--- src/rtl/huff_pkg.sv ---
// ============================================================================
// Module : huff_pkg
// Brief  : Shared types and code-table constants for the 3-symbol Huffman encoder.
// Rev    : 1.0
// ============================================================================
`default_nettype none

package huff_pkg;

  localparam int NUM_SYMS  = 3;
  localparam int FREQ_W    = 3;
  localparam int CHAR_W    = 8;
  localparam int CHAR_KEEP = 5;
  localparam int WIDX_W    = 3;

  localparam logic [2:0] CHAR_HI = 3'b011;

  typedef enum logic [1:0] {
    ST_LOAD  = 2'd0,
    ST_SORT  = 2'd1,
    ST_BUILD = 2'd2,
    ST_EMIT  = 2'd3
  } state_t;

  // Code bits are LSB-aligned; the mask marks which value bits are meaningful.
  localparam logic [1:0] MASK_R0 = 2'b01;
  localparam logic [1:0] VAL_R0  = 2'b00;
  localparam logic [1:0] MASK_R1 = 2'b11;
  localparam logic [1:0] VAL_R1  = 2'b10;
  localparam logic [1:0] MASK_R2 = 2'b11;
  localparam logic [1:0] VAL_R2  = 2'b11;

  localparam logic [WIDX_W-1:0] WIDX_DONE = 3'd6;

  function automatic logic [3:0] code_of(input logic [1:0] rank);
    case (rank)
      2'd0:    code_of = {MASK_R0, VAL_R0};
      2'd1:    code_of = {MASK_R1, VAL_R1};
      default: code_of = {MASK_R2, VAL_R2};
    endcase
  endfunction

endpackage

`default_nettype wire

--- src/rtl/huff_rank3.sv ---
// ============================================================================
// Module : huff_rank3
// Brief  : Combinational 3-entry descending rank; ties rank the lower index first.
// Rev    : 1.0
// ============================================================================
`default_nettype none

module huff_rank3
  import huff_pkg::*;
(
  input  logic [FREQ_W-1:0] freq0_i,
  input  logic [FREQ_W-1:0] freq1_i,
  input  logic [FREQ_W-1:0] freq2_i,
  output logic [1:0]        rank0_o,
  output logic [1:0]        rank1_o,
  output logic [1:0]        rank2_o
);

  // A slot's rank is the number of slots that beat it: a lower index wins on
  // equality, so it only needs >=, while a higher index needs strictly >.
  always_comb begin
    rank0_o = {1'b0, (freq1_i >  freq0_i)} + {1'b0, (freq2_i >  freq0_i)};
    rank1_o = {1'b0, (freq0_i >= freq1_i)} + {1'b0, (freq2_i >  freq1_i)};
    rank2_o = {1'b0, (freq0_i >= freq2_i)} + {1'b0, (freq1_i >= freq2_i)};
  end

endmodule

`default_nettype wire

--- src/rtl/huff_encoder.sv ---
// ============================================================================
// Module : huff_encoder
// Brief  : Serial 3-symbol Huffman code generator; emits char/code word pairs.
//          Define HUFF_STATE_OUT_EN to drive the FSM state onto io_out[10:9].
// Rev    : 1.0
// ============================================================================
`default_nettype none

module huff_encoder
  import huff_pkg::*;
(
  input  logic        clk,
  input  logic        reset,
  input  logic [11:0] io_in,
  output logic [11:0] io_out
);

  state_t                 state_q, state_d;
  logic [1:0]             cnt_q;
  logic [CHAR_KEEP-1:0]   char_q  [NUM_SYMS];
  logic [FREQ_W-1:0]      freq_q  [NUM_SYMS];
  logic [1:0]             rank_q  [NUM_SYMS];
  logic [1:0]             mask_q  [NUM_SYMS];
  logic [1:0]             value_q [NUM_SYMS];
  logic [WIDX_W-1:0]      widx_q;
  logic [8:0]             out_q, out_d;

  logic [1:0]             w_rank [NUM_SYMS];
  logic                   w_emit_done;
  logic                   w_cap;
  logic                   w_last;
  logic [1:0]             w_slot;
  logic                   w_unused_hi;

  assign w_unused_hi = ^io_in[7:5];
  assign w_emit_done = (state_q == ST_EMIT) && (widx_q == WIDX_DONE);
  // The edge that retires word5 already belongs to the next vector.
  assign w_cap       = io_in[11] && ((state_q == ST_LOAD) || w_emit_done);
  assign w_last      = w_cap && (state_q == ST_LOAD) && (cnt_q == 2'd2);
  assign w_slot      = widx_q[2:1];

  huff_rank3 u_rank (
    .freq0_i (freq_q[0]),
    .freq1_i (freq_q[1]),
    .freq2_i (freq_q[2]),
    .rank0_o (w_rank[0]),
    .rank1_o (w_rank[1]),
    .rank2_o (w_rank[2])
  );

  always_ff @(posedge clk or posedge reset) begin
    if (reset) state_q <= ST_LOAD;
    else       state_q <= state_d;
  end

  always_comb begin
    state_d = state_q;
    case (state_q)
      ST_LOAD:  if (w_last) state_d = ST_SORT;
      ST_SORT:  state_d = ST_BUILD;
      ST_BUILD: state_d = ST_EMIT;
      ST_EMIT:  if (w_emit_done) state_d = ST_LOAD;
      default:  state_d = ST_LOAD;
    endcase
  end

  always_comb begin
    out_d = 9'h000;
    case (state_q)
      ST_BUILD: out_d = {1'b1, CHAR_HI, char_q[0]};
      ST_EMIT: begin
        if (!w_emit_done) begin
          if (widx_q[0]) out_d = {1'b1, 4'b0000, mask_q[w_slot], value_q[w_slot]};
          else           out_d = {1'b1, CHAR_HI, char_q[w_slot]};
        end
      end
      default: out_d = 9'h000;
    endcase
  end

  always_ff @(posedge clk or posedge reset) begin
    if (reset) begin
      cnt_q  <= 2'd0;
      widx_q <= '0;
      out_q  <= 9'h000;
      for (int i = 0; i < NUM_SYMS; i++) begin
        char_q[i]  <= '0;
        freq_q[i]  <= '0;
        rank_q[i]  <= 2'd0;
        mask_q[i]  <= 2'd0;
        value_q[i] <= 2'd0;
      end
    end else begin
      out_q <= out_d;
      if (w_cap) begin
        for (int i = 0; i < NUM_SYMS; i++) begin
          if (cnt_q == 2'(i)) begin
            char_q[i] <= io_in[CHAR_KEEP-1:0];
            freq_q[i] <= io_in[10:8];
          end
        end
        cnt_q <= w_last ? 2'd0 : cnt_q + 2'd1;
      end
      case (state_q)
        ST_SORT: begin
          for (int i = 0; i < NUM_SYMS; i++) rank_q[i] <= w_rank[i];
        end
        ST_BUILD: begin
          for (int i = 0; i < NUM_SYMS; i++) {mask_q[i], value_q[i]} <= code_of(rank_q[i]);
          widx_q <= 3'd1;
        end
        ST_EMIT: widx_q <= w_emit_done ? '0 : widx_q + 3'd1;
        default: ;
      endcase
    end
  end

`ifdef HUFF_STATE_OUT_EN
  assign io_out = {1'b0, state_q, out_q};
`else
  assign io_out = {3'b000, out_q};
`endif

endmodule

`default_nettype wire

--- config.mk ---
export PLATFORM = ihp-sg13g2
export DESIGN_NAME = huff_encoder
export DESIGN_NICKNAME = d
export VERILOG_FILES = /design/src/rtl/huff_pkg.sv /design/src/rtl/huff_rank3.sv /design/src/rtl/huff_encoder.sv
export SDC_FILE = /design/constraint.sdc
export NUM_CORES = 1
export LEC_CHECK = 0
export ABC_AREA = 1
export BUFFER_PORTS_ARGS = -buffer_cell sg13g2_buf_1
export CORE_AREA = 18 18 125 128
export CTS_BUF_LIST = sg13g2_buf_16
export CTS_CLUSTER_SIZE = 6
export DETAILED_ROUTE_END_ITERATION = 8
export DIE_AREA = 0 0 143 146
export GPL_TIMING_DRIVEN = 0
export PLACE_DENSITY = 0.55
export SETUP_SLACK_MARGIN = 0.15
export SYNTH_ARGS = -nofsm -noshare
export SYNTH_HDL_FRONTEND = slang
export SYNTH_SLANG_ARGS = --single-unit
--- constraint.sdc ---
create_clock -name clk -period 3.1 [get_ports clk]
set_input_delay 0.465 -clock clk [delete_from_list [all_inputs] [get_ports clk]]
set_output_delay 0.465 -clock clk [all_outputs]
set_load 0.05 [all_outputs]
Yosys cells after proc, flatten, opt, wreduce, memory -nomap -nowiden

Cells that the tools add are included.

Multiply operators: 0
Reduce and logical (&&, ||, !) cells: 15
Bitwise gates (word level): 1
Magnitude comparators: 7
$add $sub $neg: 5
Muxes and demuxes: 21
Equality and inequality tests: 11
Div/mod/pow operators: 0
Shift-type cells: 0

Operators with widths:

| cell                | count |
|---|---|
| $pmux 4 s2          | 3 |
| $pmux 9 s2          | 1 |
| $mux 2              | 7 |
| $bmux 5 s2          | 1 |
| $eq 2x1->1 const B  | 5 |
| $logic_not 2->1     | 5 |
| $mux 5              | 2 |
| $ge 3x3->1          | 3 |
| $gt 3x3->1          | 3 |
| $mux 9              | 1 |
| $bmux 2 s2          | 2 |
| $pmux 2 s4          | 1 |
| $reduce_and 2->1    | 4 |
| $mux 7              | 1 |
| $add 1x1->2         | 3 |
| $eq 2x2->1 const B  | 3 |
| $pmux 3 s2          | 1 |
| $logic_and 1x1->1   | 4 |
| $ne 2x2->1 const B  | 2 |
| $add 3x1->3 const B | 1 |
| $eq 3x3->1 const B  | 1 |
| $ge 3x3->1 const B  | 1 |
| $mux 3              | 1 |
| $not 2->3           | 1 |
| other kinds (3)     | 3 |

RAM bits: 0
Latch bits: 0
Memories: 0
Output and inout port bits: 12
Logic and storage cells: 79
Bits in read-only memories: 0
Register bits after elaboration: 58
Input port bits: 14

Depth between registers and ports, before layout

Gate-level depths: netlist of run 1.

Depth in word-level cells: 8
Gate-level depth with buffers: 8
Mapped depth without buffers: 8

Cells and area by module

From an unflattened synthesis of run 1, not the netlist that was laid out.

Cell total of the unflattened synthesis: 295
Area, all modules: 4562.8 sq um

By module, submodules not included:

| module       | seq. area each (sq um) | instances | cells an instance | area an instance (sq um) |
|---|---|---|---|---|
| huff_encoder | 2498.4                 | 1         | 244               | 4072.9 |
| huff_rank3   | 0.0                    | 1         | 51                | 489.9 |

Worst setup path before layout of run 1

No wires, ideal clock.

Kind: flip-flop to output port
Start point: register out_q[6]
End point: output io_out[6]
Cell stages (with the launch flop): 2
Data required time: 2635 ps
Data arrival time: 547 ps
Setup slack: 2088 ps
Path buffers: 1
Cell sequence: dfrbpq_1 buf_1

RTL lines:

| what                   | line               | source |
|---|---|---|
| start, declared        | huff_encoder.sv:26 | `logic [8:0] out_q, out_d;` |
| start signal, assigned | huff_encoder.sv:94 | `out_q <= out_d;` |
| end, declared          | huff_encoder.sv:15 | `output logic [11:0] io_out` |

No word-level cell between the ends.

Worst setup path in the final report of run 1

Start point: register state_q[1]
End point: register char_q[1] in the netlist's numbering

Cells in the longest elaborated chain, start to end: 5
Elaborated cells on any way between the ends: 6
Those cells by class: eq/ne: 1; reduce/logical: 5

Ends and longest elaborated chain:

| what                                | line               | source |
|---|---|---|
| start, declared                     | huff_encoder.sv:18 | `state_t state_q, state_d;` |
| start signal, assigned              | huff_encoder.sv:53 | `else state_q <= state_d;` |
| $eq 2x2->1                          | huff_encoder.sv:36 | `assign w_emit_done = (state_q == ST_EMIT) && (widx_q == WIDX_DONE);` |
| $logic_and 1x1->1                   | huff_encoder.sv:36 |  |
| $logic_or 1x1->1 *                  | huff_encoder.sv:38 | `assign w_cap = io_in[11] && ((state_q == ST_LOAD) \|\| w_emit_done);` |
| $logic_and 1x1->1 *                 | huff_encoder.sv:38 |  |
| $reduce_and 2->1 (no source line) * | -                  |  |
| end signal, assigned by index       | huff_encoder.sv:98 | `char_q[i] <= io_in[CHAR_KEEP-1:0];` |
| end, declared                       | huff_encoder.sv:20 | `logic [CHAR_KEEP-1:0] char_q [NUM_SYMS];` |

Mark *: on every way between the ends. The rest lies on a longest branch, timed or not.
A chain may end at the register's enable or synchronous reset.

==> results.py, run 1 <==
metrics = {
    "drt": {
        "wl_metal3_um": 3550,
        "wl_per_cell_um": 21.5,
        "vias_per_cell": 5.52,
        "finalWirelength_um": 7600,
        "first_pass_iters": 4,
        "highest_layer": "Metal4",
        "via_count": 1955,
        "wl_metal4_um": 51,
        "final_antenna_net_count": 0,
        "drtIter0Drc": 114,
        "wl_metal2_um": 4000,
        "route.detailed.drc": 0,
    },
    "clocking": {
        "cts_tree": "done",
        "clock_path_buffers": 2,
        "cts_sinks": 51,
        "clock_latency_ps": 160,
        "ctsResizeCount": 0,
        "cts_setup_buffers": 0,
        "cts_buffers": 9,
        "htreeDepth": 3,
        "clk_pin_slew_ps": 20,
        "root_buffer": "buf_16",
        "ctsHoldBuffers": 0,
    },
    "finish": {
        "fillers": 711,
        "nets": 365,
        "utilization_pct": 45.8,
        "area_growth_pct": 15.2,
        "most-common-layout-cells": "nand2_1, dfrbpq_1, inv_1",
        "final_common_cell": "nand2_1",
        "drive_gt1_share_pct": 5.93,
        "design_area_um2": 5160,
        "antenna_cells": 0,
        "finalNonFillerCells": 354,
    },
    "worst_setup_path": {
        "worst_path_largest_cell_delay_ps": 250,
        "reg2reg_to": "char_q[1]$_DFFE_PP0P_",
        "worst_setup_path_end_kind": "flop",
        "crit_cells": 9,
        "crit_path_start": "state_q[1]$_DFFE_PP0P_",
        "crit_family": "simple AND/OR/NAND/NOR gates",
        "crit_arrival_ps": 1370,
        "crit_chain": "nand2_2, nor2_2, nand2_2, a21oi_2, nand3_1, buf_4, buf_1, nand2_1, nand2_1",
        "rr_startpoint": "state_q[1]$_DFFE_PP0P_",
        "crit_type": "reg -> reg",
        "rr_worst_depth": 9,
        "critPathLaunchType": "flop",
        "rrSetupSlack_ps": 1780,
        "crit_fanout": 8,
        "setup.worst_path.end": "char_q[1]$_DFFE_PP0P_",
        "slowest_stage": "dfrbpq_1",
        "worstPathRequired_ps": 3140,
        "worst-path-buf-inv": 2,
    },
    "placement": {
        "place_area_um2": 4720,
        "io_buffers": 18,
        "dp.cells": 340,
        "dpl.hpwl_um": 5700,
        "place.gp.congestion": 0.485,
    },
    "global_route": {
        "grt_use_total_pct": 5.40,
        "grt_remaining_overflow": 0,
        "grt_max_degree": 9,
        "grt_pass1_vias": 2084,
        "grt_pass1_wl_um": 12500,
        "antenna_found_initial": 0,
    },
    "timing": {
        "drv_fanout": 0,
        "fin_crit_sh_pct": 42.7,
        "hold_viol": 0,
        "maxSlewViolCount": 0,
        "maxSlewHeadroom_pct": 85.4,
        "period_needed_ps": 1320,
        "setup_viol": 0,
        "rsz0062_at_grt": "false",
        "skew_ps": 2.69,
        "tightestPinTransition_ps": 366,
        "max_freq_ghz": 0.756,
        "setup-tns-final_ps": 0,
    },
    "power_and_ir_drop": {
        "cellLeakagePower_nw": 402,
        "internal_power_w": 0.00193,
        "power_frac_comb_pct": 24.1,
        "power_frac_seq_pct": 52.6,
        "p_total_w": 0.00266,
        "clockPowerShare_pct": 23.4,
        "p_sw_w": 0.000737,
        "ir_drop_uv": 4590,
        "cellPowerDensity_nw_per_um2": 516,
        "switching_share_pct": 27.7,
    },
    "yosys": {
        "postSynthCellCount": 306,
        "synth_area_um2": 4480,
        "seq_area_frac_synth_pct": 55.8,
        "synth_area_per_cell_um2": 14.6,
        "synthSimpleGateAreaFrac_pct": 29.0,
        "synth_comb_area_leader": "simple AND/OR/NAND/NOR gates",
        "synth.distinct_cells": 19,
        "synthMuxAreaShare_pct": 0,
        "synth_compound_area_share_pct": 7.81,
        "yosysWarnings": 1,
        "ys_ff_latch": 51,
        "yosys.area_share.xor_xnor_pct": 0.324,
    },
    "die": {
        "start_util_pct": 39.7,
        "core_area_um2": 11300,
        "dieArea_um2": 20900,
        "row_count": 28,
        "n_tap_cell": 0,
        "die_w_um": 143,
        "pin_count": 26,
        "die_y_um": 146,
    },
    "run_status": {
        "outcome": "finished, final reports clean",
    },
    "run": {
        "maxCapViolations": 0,
    },
    "worst_hold_path": {
        "hold_class": "reg -> reg",
        "min_from": "char_q[11]$_DFFE_PP0P_",
    },
}
==> cells by family (layout without fill, tap and decap cells) <==
kind of cell | count (synthesis) | count (layout)
xor gates and xnor gates | 1 | 1
AOI/OAI and AO/OA | 36 | 36
buffers and inverters | 50 | 95
other | 1 | 4
and+or+nand+nor | 167 | 167
DFF | 51 | 51
==> synthesized netlist by cell type <==
master | number | area [µm²]
nand2_1 | 119 | 864
dfrbpq_1 | 51 | 2500
inv_1 | 41 | 223
nor2_1 | 19 | 138
nand3_1 | 15 | 136
a21oi_1 | 14 | 127
o21ai_1 | 11 | 99.8
a22oi_1 | 10 | 108
buf_1 | 6 | 43.5
nand2_2 | 4 | 43.5
buf_4 | 3 | 43.5
nand2b_1 | 3 | 27.2
nor3_2 | 3 | 49.0
and2_1 | 2 | 18.1
a21oi_2 | 1 | 14.5
nand4_1 | 1 | 10.9
nor2_2 | 1 | 10.9
tielo | 1 | 7.26
xor2_1 | 1 | 14.5
==> routing by layer <==
metal	global-route usage (%)	vias up
Metal1	-	1085
Metal2	13.0	855
Metal3	8.96	15
Metal4	0	0
Metal5	0	-
==> through the flow <==
stage,setup slack [ps],hold slack (ps)
floorplan,1530,268
global placement,1100,282
detailed placement,1750,284
CTS,1780,292
global route,1620,306
finish,1780,289
==> registers in the layout, indices dropped and copies added, names as in the netlist <==
name,count
char_q,15
freq_q,9
out_q,7
rank_q,6
mask_q,4
value_q,3
widx_q,3
cnt_q,2
state_q,2
==> cell type report <==
type / instances / area, µm² / share of cell area (%)
Sequential cell: 51 / 2500 / 48.4
Clock buffer: 9 / 408 / 7.91
Clock inverter: 5 / 27.2 / 0.527
Timing Repair Buffer: 31 / 225 / 4.36
Tie cell: 4 / 29.0 / 0.563
Inverter: 41 / 223 / 4.32
Multi-Input combinational cell: 204 / 1660 / 32.2
Buffer: 9 / 87.1 / 1.69
==> power by group through the flow <==
stage | Combinational, W | Clock [W] | Sequential, W
2_1_floorplan | 0.000434 | 0 | 0.00144
6_report | 0.000641 | 0.000623 | 0.00140
5_1_grt | 0.000731 | 0.000658 | 0.00143
3_3_place_gp | 0.000627 | 0 | 0.00141
4_1_cts | 0.000643 | 0.000633 | 0.00140
3_5_place_dp | 0.000638 | 0 | 0.00141
==> worst reg2reg max path, delay by kind of cell, from the launching register on <==
family	cells	stage delay [ps]
and+or+nand+nor	6	550
DFF	1	250
buffers and inverters	2	260
AOI/OAI and AO/OA	1	140
==> how the worst min path moves through the flow <==
stage                             endpoint  slack (ps)  depth (start not counted)
floorplan            mask_q[4]$_DFFE_PP0P_         270                          2
global placement     char_q[0]$_DFFE_PP0P_         280                          2
detailed placement  char_q[11]$_DFFE_PP0P_         280                          2
CTS                 char_q[11]$_DFFE_PP0P_         290                          2
global route         rank_q[0]$_DFFE_PP0P_         310                          2
finish              char_q[11]$_DFFE_PP0P_         290                          2
(Power assumes the default switching activity.)
==> run 2, diff against run 1 <==
clock period = 1.35 ns   (was 3.1 ns; I/O delays follow)
==> run 2 against run 1 <==
Global-route usage increased by 0.053 points. Flip-flop and latch count did not move. Largest cell class unchanged. Via count increased by 2.9%. Die area unchanged. Power rose by 130%. Critical endpoint is now cnt_q[0]$_DFFE_PP0P_. First-iteration DRC count shrank 22%.
==> results.py, run 2 (synthesized netlist as in run 1, its figures left out) <==
metrics = {
    "clocking": {
        "clk_pin_slew_ps": 20,
        "cts_buffers": 9,
        "clock_path_buffers": 2,
        "cts_sinks": 51,
        "cts_tree": "done",
        "clock_latency_ps": 160,
        "htreeDepth": 3,
        "root_buffer": "buf_16",
    },
    "worst_setup_path": {
        "critPathLaunchType": "flop",
        "slowest_stage": "dfrbpq_1",
        "crit_top_cell": "buf_1",
        "worst_path_largest_cell_delay_ps": 250,
        "worstPathRequired_ps": 1380,
        "crit_type": "reg -> reg",
        "crit_chain": "nor2_2, nand2_2, a21oi_2, buf_1, buf_1, buf_1, nand3_1, o21ai_1",
        "rrSetupSlack_ps": 240,
        "worst_setup_path_end_kind": "flop",
        "crit_arrival_ps": 1130,
        "crit_fanout": 8,
    },
    "finish": {
        "final_common_cell": "nand2_1",
        "drive_gt1_share_pct": 8.74,
        "utilization_pct": 47.2,
        "nets": 377,
        "finalNonFillerCells": 366,
        "fillers": 698,
        "area_growth_pct": 19.0,
        "antenna_cells": 0,
        "largest-register": "char_q",
        "largest_registers": "char_q (15), freq_q (9), out_q (7)",
        "most-common-layout-cells": "nand2_1, dfrbpq_1, inv_1",
        "largest_register_ffs": 15,
    },
    "timing": {
        "maxSlewHeadroom_pct": 85.9,
        "rsz0062_at_grt": "false",
        "period_needed_ps": 1110,
        "drv_fanout": 0,
        "tightestPinTransition_ps": 354,
        "setup_viol": 0,
        "max_freq_ghz": 0.903,
        "skew_ps": 1.34,
        "hold_viol": 0,
        "maxSlewViolCount": 0,
        "setup-tns-final_ps": 0,
        "fin_crit_sh_pct": 82.0,
    },
    "drt": {
        "wl_per_cell_um": 21.3,
        "drtIter0Drc": 89,
        "wl_metal2_um": 4120,
        "wl_metal4_um": 22,
        "wl_metal3_um": 3650,
        "final_antenna_net_count": 0,
        "route.detailed.drc": 0,
        "vias_per_cell": 5.49,
        "via_count": 2011,
        "first_pass_iters": 4,
        "finalWirelength_um": 7790,
        "highest_layer": "Metal4",
    },
    "placement": {
        "io_buffers": 18,
        "dp.cells": 340,
        "place.gp.congestion": 0.472,
        "dpl.hpwl_um": 5670,
    },
    "die": {
        "core_area_um2": 11300,
        "die_y_um": 146,
        "row_count": 28,
        "dieArea_um2": 20900,
        "n_tap_cell": 0,
        "start_util_pct": 39.7,
        "die_w_um": 143,
        "pin_count": 26,
    },
    "power_and_ir_drop": {
        "ir_drop_uv": 7170,
        "clockPowerShare_pct": 23.2,
        "internal_power_w": 0.00447,
        "switching_share_pct": 27.9,
        "cellPowerDensity_nw_per_um2": 1160,
        "power_frac_seq_pct": 52.1,
        "power_frac_comb_pct": 24.7,
        "p_sw_w": 0.00173,
        "cellLeakagePower_nw": 397,
    },
    "run_status": {
        "outcome": "finished, final reports clean",
    },
    "global_route": {
        "grt_pass1_vias": 2108,
        "grt_max_degree": 9,
        "grt_pass1_wl_um": 12500,
        "antenna_found_initial": 0,
        "grt_use_total_pct": 5.45,
        "grt_remaining_overflow": 0,
    },
    "run": {
        "maxCapViolations": 0,
    },
    "worst_hold_path": {
        "hold_class": "in -> reg",
    },
}
[run 2: cell types whose count changed in the layout (fill, tap and decap cells not counted), sizes merged]
cell / previous run / this run
buf: 49 / 61
[run 2: worst paths after layout]
kind	from	to	depth (start not counted)
min in group asynchronous	reset	widx_q[1]$_DFFE_PP0P_	4
worst min-delay path	io_in[3]	char_q[3]$_DFFE_PP0P_	3
max in group asynchronous	reset	char_q[14]$_DFFE_PP0P_	4
worst max-delay path	widx_q[0]$_DFFE_PP0P_	cnt_q[0]$_DFFE_PP0P_	8
worst max register to register	widx_q[0]$_DFFE_PP0P_	cnt_q[0]$_DFFE_PP0P_	8
worst min register to register	rank_q[2]$_DFFE_PP0P_	rank_q[2]$_DFFE_PP0P_	2
[run 2: critical path: cells and delay by family (launching register included)]
family | cells | cell delay, ps
and+or+nand+nor | 3 | 300
buffers and inverters | 3 | 260
DFF | 1 | 250
AOI/OAI and AO/OA | 2 | 150
[run 2: final cells by class]
class / count / area, µm² / area share [%]
multi-input cells: 204 / 1670 / 31.3
tie cells: 4 / 29.0 / 0.545
clock inverters: 5 / 27.2 / 0.511
flip-flops and latches: 51 / 2510 / 47.0
plain buffers: 9 / 96.2 / 1.81
repair buffers: 43 / 370 / 6.95
clock buffers: 9 / 408 / 7.66
inverters: 41 / 225 / 4.22
[run 2: power groups by stage]
stage	sequential [W]	clock, W	combinational [W]
after floorplan	0.00330	0	0.000997
after global placement	0.00323	0	0.00144
after detailed placement	0.00323	0	0.00147
after CTS	0.00322	0.00146	0.00149
after global routing	0.00328	0.00151	0.00173
final	0.00323	0.00144	0.00153
[run 2: metal layers]
metal,track usage (%),up-vias
Metal2,12.8,893
Metal1,-,1108
Metal3,9.27,10
Metal5,0,-
Metal4,0,0
[run 2: timing repair]
| action | in CTS | in global routing |
|---|---|---|
| pin swaps | 4 | 5 |
| setup buffers | 5 | 7 |
| hold buffers | 0 | 0 |
| gates resized for setup | 1 | 8 |
| setup endpoints to repair | 25 | 30 |
[run 2: through the flow]
step | hold WS, ps | instance area (µm²) | setup slack, ps | total power [W]
CTS | 211 | 5250 | 156 | 0.00617
global placement | 282 | 4630 | 130 | 0.00467
detailed placement | 278 | 4730 | 43.0 | 0.00470
floorplan | 268 | 4500 | 390 | 0.00430
global route | 219 | 5330 | 141 | 0.00653
finish | 225 | 5330 | 243 | 0.00620
==> run 3, diff against run 2 <==
clock period = 1.1 ns   (was 1.35 ns; I/O delays follow)
==> run 3 against run 2 <==
Maximum frequency is 6.4% higher. Utilization up 2.3 points. Flip-flop and latch count unchanged. Clock skew is 1.2 ps higher. Sequential power is 24% higher. Register-to-register slack got worse by 180 ps. Non-clock buffer count increased by 4. Die area is the same. Final cell count up 1.6%. Global-route usage rose by 0.28 points. Critical path depth grew 1.
==> results.py, run 3 (synthesized netlist as in run 1, its figures left out) <==
metrics = {
    "run_status": {
        "outcome": "finished, final reports clean",
    },
    "timing": {
        "drv_fanout": 0,
        "max_freq_ghz": 0.961,
        "setup_viol": 0,
        "skew_ps": 2.58,
        "setup-tns-final_ps": 0,
        "worst_slack_ps": 59.2,
        "rsz0062_at_grt": "true",
        "hold_viol": 0,
        "maxSlewHeadroom_pct": 90.1,
        "maxSlewViolCount": 0,
        "period_needed_ps": 1040,
        "fin_crit_sh_pct": 94.6,
        "tightestPinTransition_ps": 249,
    },
    "global_route": {
        "grt_use_total_pct": 5.73,
        "grt_pass1_vias": 2264,
        "grt_remaining_overflow": 0,
        "grt_pass1_wl_um": 13300,
        "grt_max_degree": 9,
        "antenna_found_initial": 0,
    },
    "clocking": {
        "ctsHoldBuffers": 0,
        "clk_pin_slew_ps": 20,
        "clock_latency_ps": 160,
        "cts_buffers": 9,
        "root_buffer": "buf_16",
        "htreeDepth": 3,
        "clock_path_buffers": 2,
        "cts_sinks": 51,
        "cts_tree": "done",
    },
    "die": {
        "row_count": 28,
        "start_util_pct": 39.7,
        "dieArea_um2": 20900,
        "die_w_um": 143,
        "core_area_um2": 11300,
        "n_tap_cell": 0,
        "die_y_um": 146,
        "pin_count": 26,
    },
    "finish": {
        "fillers": 681,
        "utilization_pct": 49.5,
        "most-common-layout-cells": "nand2_1, dfrbpq_1, inv_1",
        "nets": 381,
        "drive_gt1_share_pct": 21.2,
        "largest_registers": "char_q (15), freq_q (9), out_q (7)",
        "finalNonFillerCells": 372,
        "antenna_cells": 0,
        "area_growth_pct": 24.8,
        "largest-register": "char_q",
        "final_common_cell": "nand2_1",
        "largest_register_ffs": 15,
    },
    "placement": {
        "dpl.hpwl_um": 5760,
        "place_ws_ps": -203,
        "io_buffers": 18,
        "place.gp.congestion": 0.474,
        "dp.cells": 340,
    },
    "run": {
        "maxCapViolations": 0,
    },
    "drt": {
        "vias_per_cell": 5.47,
        "wl_per_cell_um": 21.8,
        "route.detailed.drc": 0,
        "finalWirelength_um": 8100,
        "first_pass_iters": 4,
        "final_antenna_net_count": 0,
        "via_count": 2036,
        "drtIter0Drc": 67,
    },
    "worst_hold_path": {
        "hold_class": "in -> reg",
    },
    "worst_setup_path": {
        "worstPathRequired_ps": 1150,
        "crit_type": "reg -> reg",
        "critPathLaunchType": "flop",
        "crit_fanout": 8,
        "worst_setup_path_end_kind": "flop",
        "crit_arrival_ps": 1090,
    },
    "power_and_ir_drop": {
        "cellLeakagePower_nw": 387,
        "cellPowerDensity_nw_per_um2": 1400,
        "ir_drop_uv": 17300,
        "p_total_w": 0.00783,
    },
}
==> run 3: cell types whose count changed in the layout (fill, tap and decap cells not counted), sizes merged <==
| cell | delta |
|---|---|
| buf | +4 |
| inv | +2 |
==> run 3: worst paths after layout <==
kind | startpoint | to | slack [ps] | cells past startpoint
min in group asynchronous | reset | rank_q[4]$_DFFE_PP0P_ | 520 | 4
max reg2reg | state_q[0]$_DFFE_PP0P_ | char_q[13]$_DFFE_PP0P_ | 60 | 9
min | io_in[8] | freq_q[6]$_DFFE_PP0P_ | 190 | 3
min reg2reg | char_q[1]$_DFFE_PP0P_ | char_q[1]$_DFFE_PP0P_ | 290 | 2
max | state_q[0]$_DFFE_PP0P_ | char_q[13]$_DFFE_PP0P_ | 60 | 9
max in group asynchronous | reset | char_q[12]$_DFFE_PP0P_ | 260 | 5
==> run 3: layer usage <==
metal / vias to the layer above / part of all wire, % / global-route usage [%] / routed length, µm
Metal5: - / 0 / 0 / 0
Metal4: 0 / 0.74 / 0 / 60
Metal2: 909 / 54 / 14.0 / 4410
Metal1: 1115 / - / - / -
Metal3: 12 / 45 / 9.36 / 3630
==> run 3: through the flow <==
step / hold slack (ps) / area (µm²)
4_1_cts: 173 / 5380
2_1_floorplan: 262 / 4510
3_3_place_gp: 281 / 4640
3_5_place_dp: 285 / 4740
6_report: 185 / 5590
5_1_grt: 187 / 5590
==> run 3: worst max-delay path: stages (launching register included) <==
cell	delay, ps
dfrbpq_2	210
nand2_2	70
nor2_2	70
nand2_2	80
a21oi_2	110
buf_1	100
nand3_1	70
buf_4	120
nand2_1	50
nand2_1	50
==> run 3: what timing repair did <==
action,in CTS,in global routing
setup buffers,13,3
endpoints found under the setup margin,36,43
resized for setup,13,42
pin swaps,9,17
==> run 3: power by group <==
part,total (W),switching (W),internal (W)
logic,0.00205,0.00126,0.000786
registers,0.00401,0.000381,0.00362
clock network,0.00178,0.000573,0.00121
total,0.00783,0.00221,0.00562
==> run 3: layout make-up <==
cell class,count,area [µm²],share of cell area (%)
plain buffers,9,96.2,1.72
clock buffers,9,408,7.31
clock inverters,7,38.1,0.682
inverters,41,232,4.16
multi-input cells,204,1810,32.3
flip-flops and latches,51,2510,44.9
tie cells,4,29.0,0.520
repair buffers,47,468,8.38
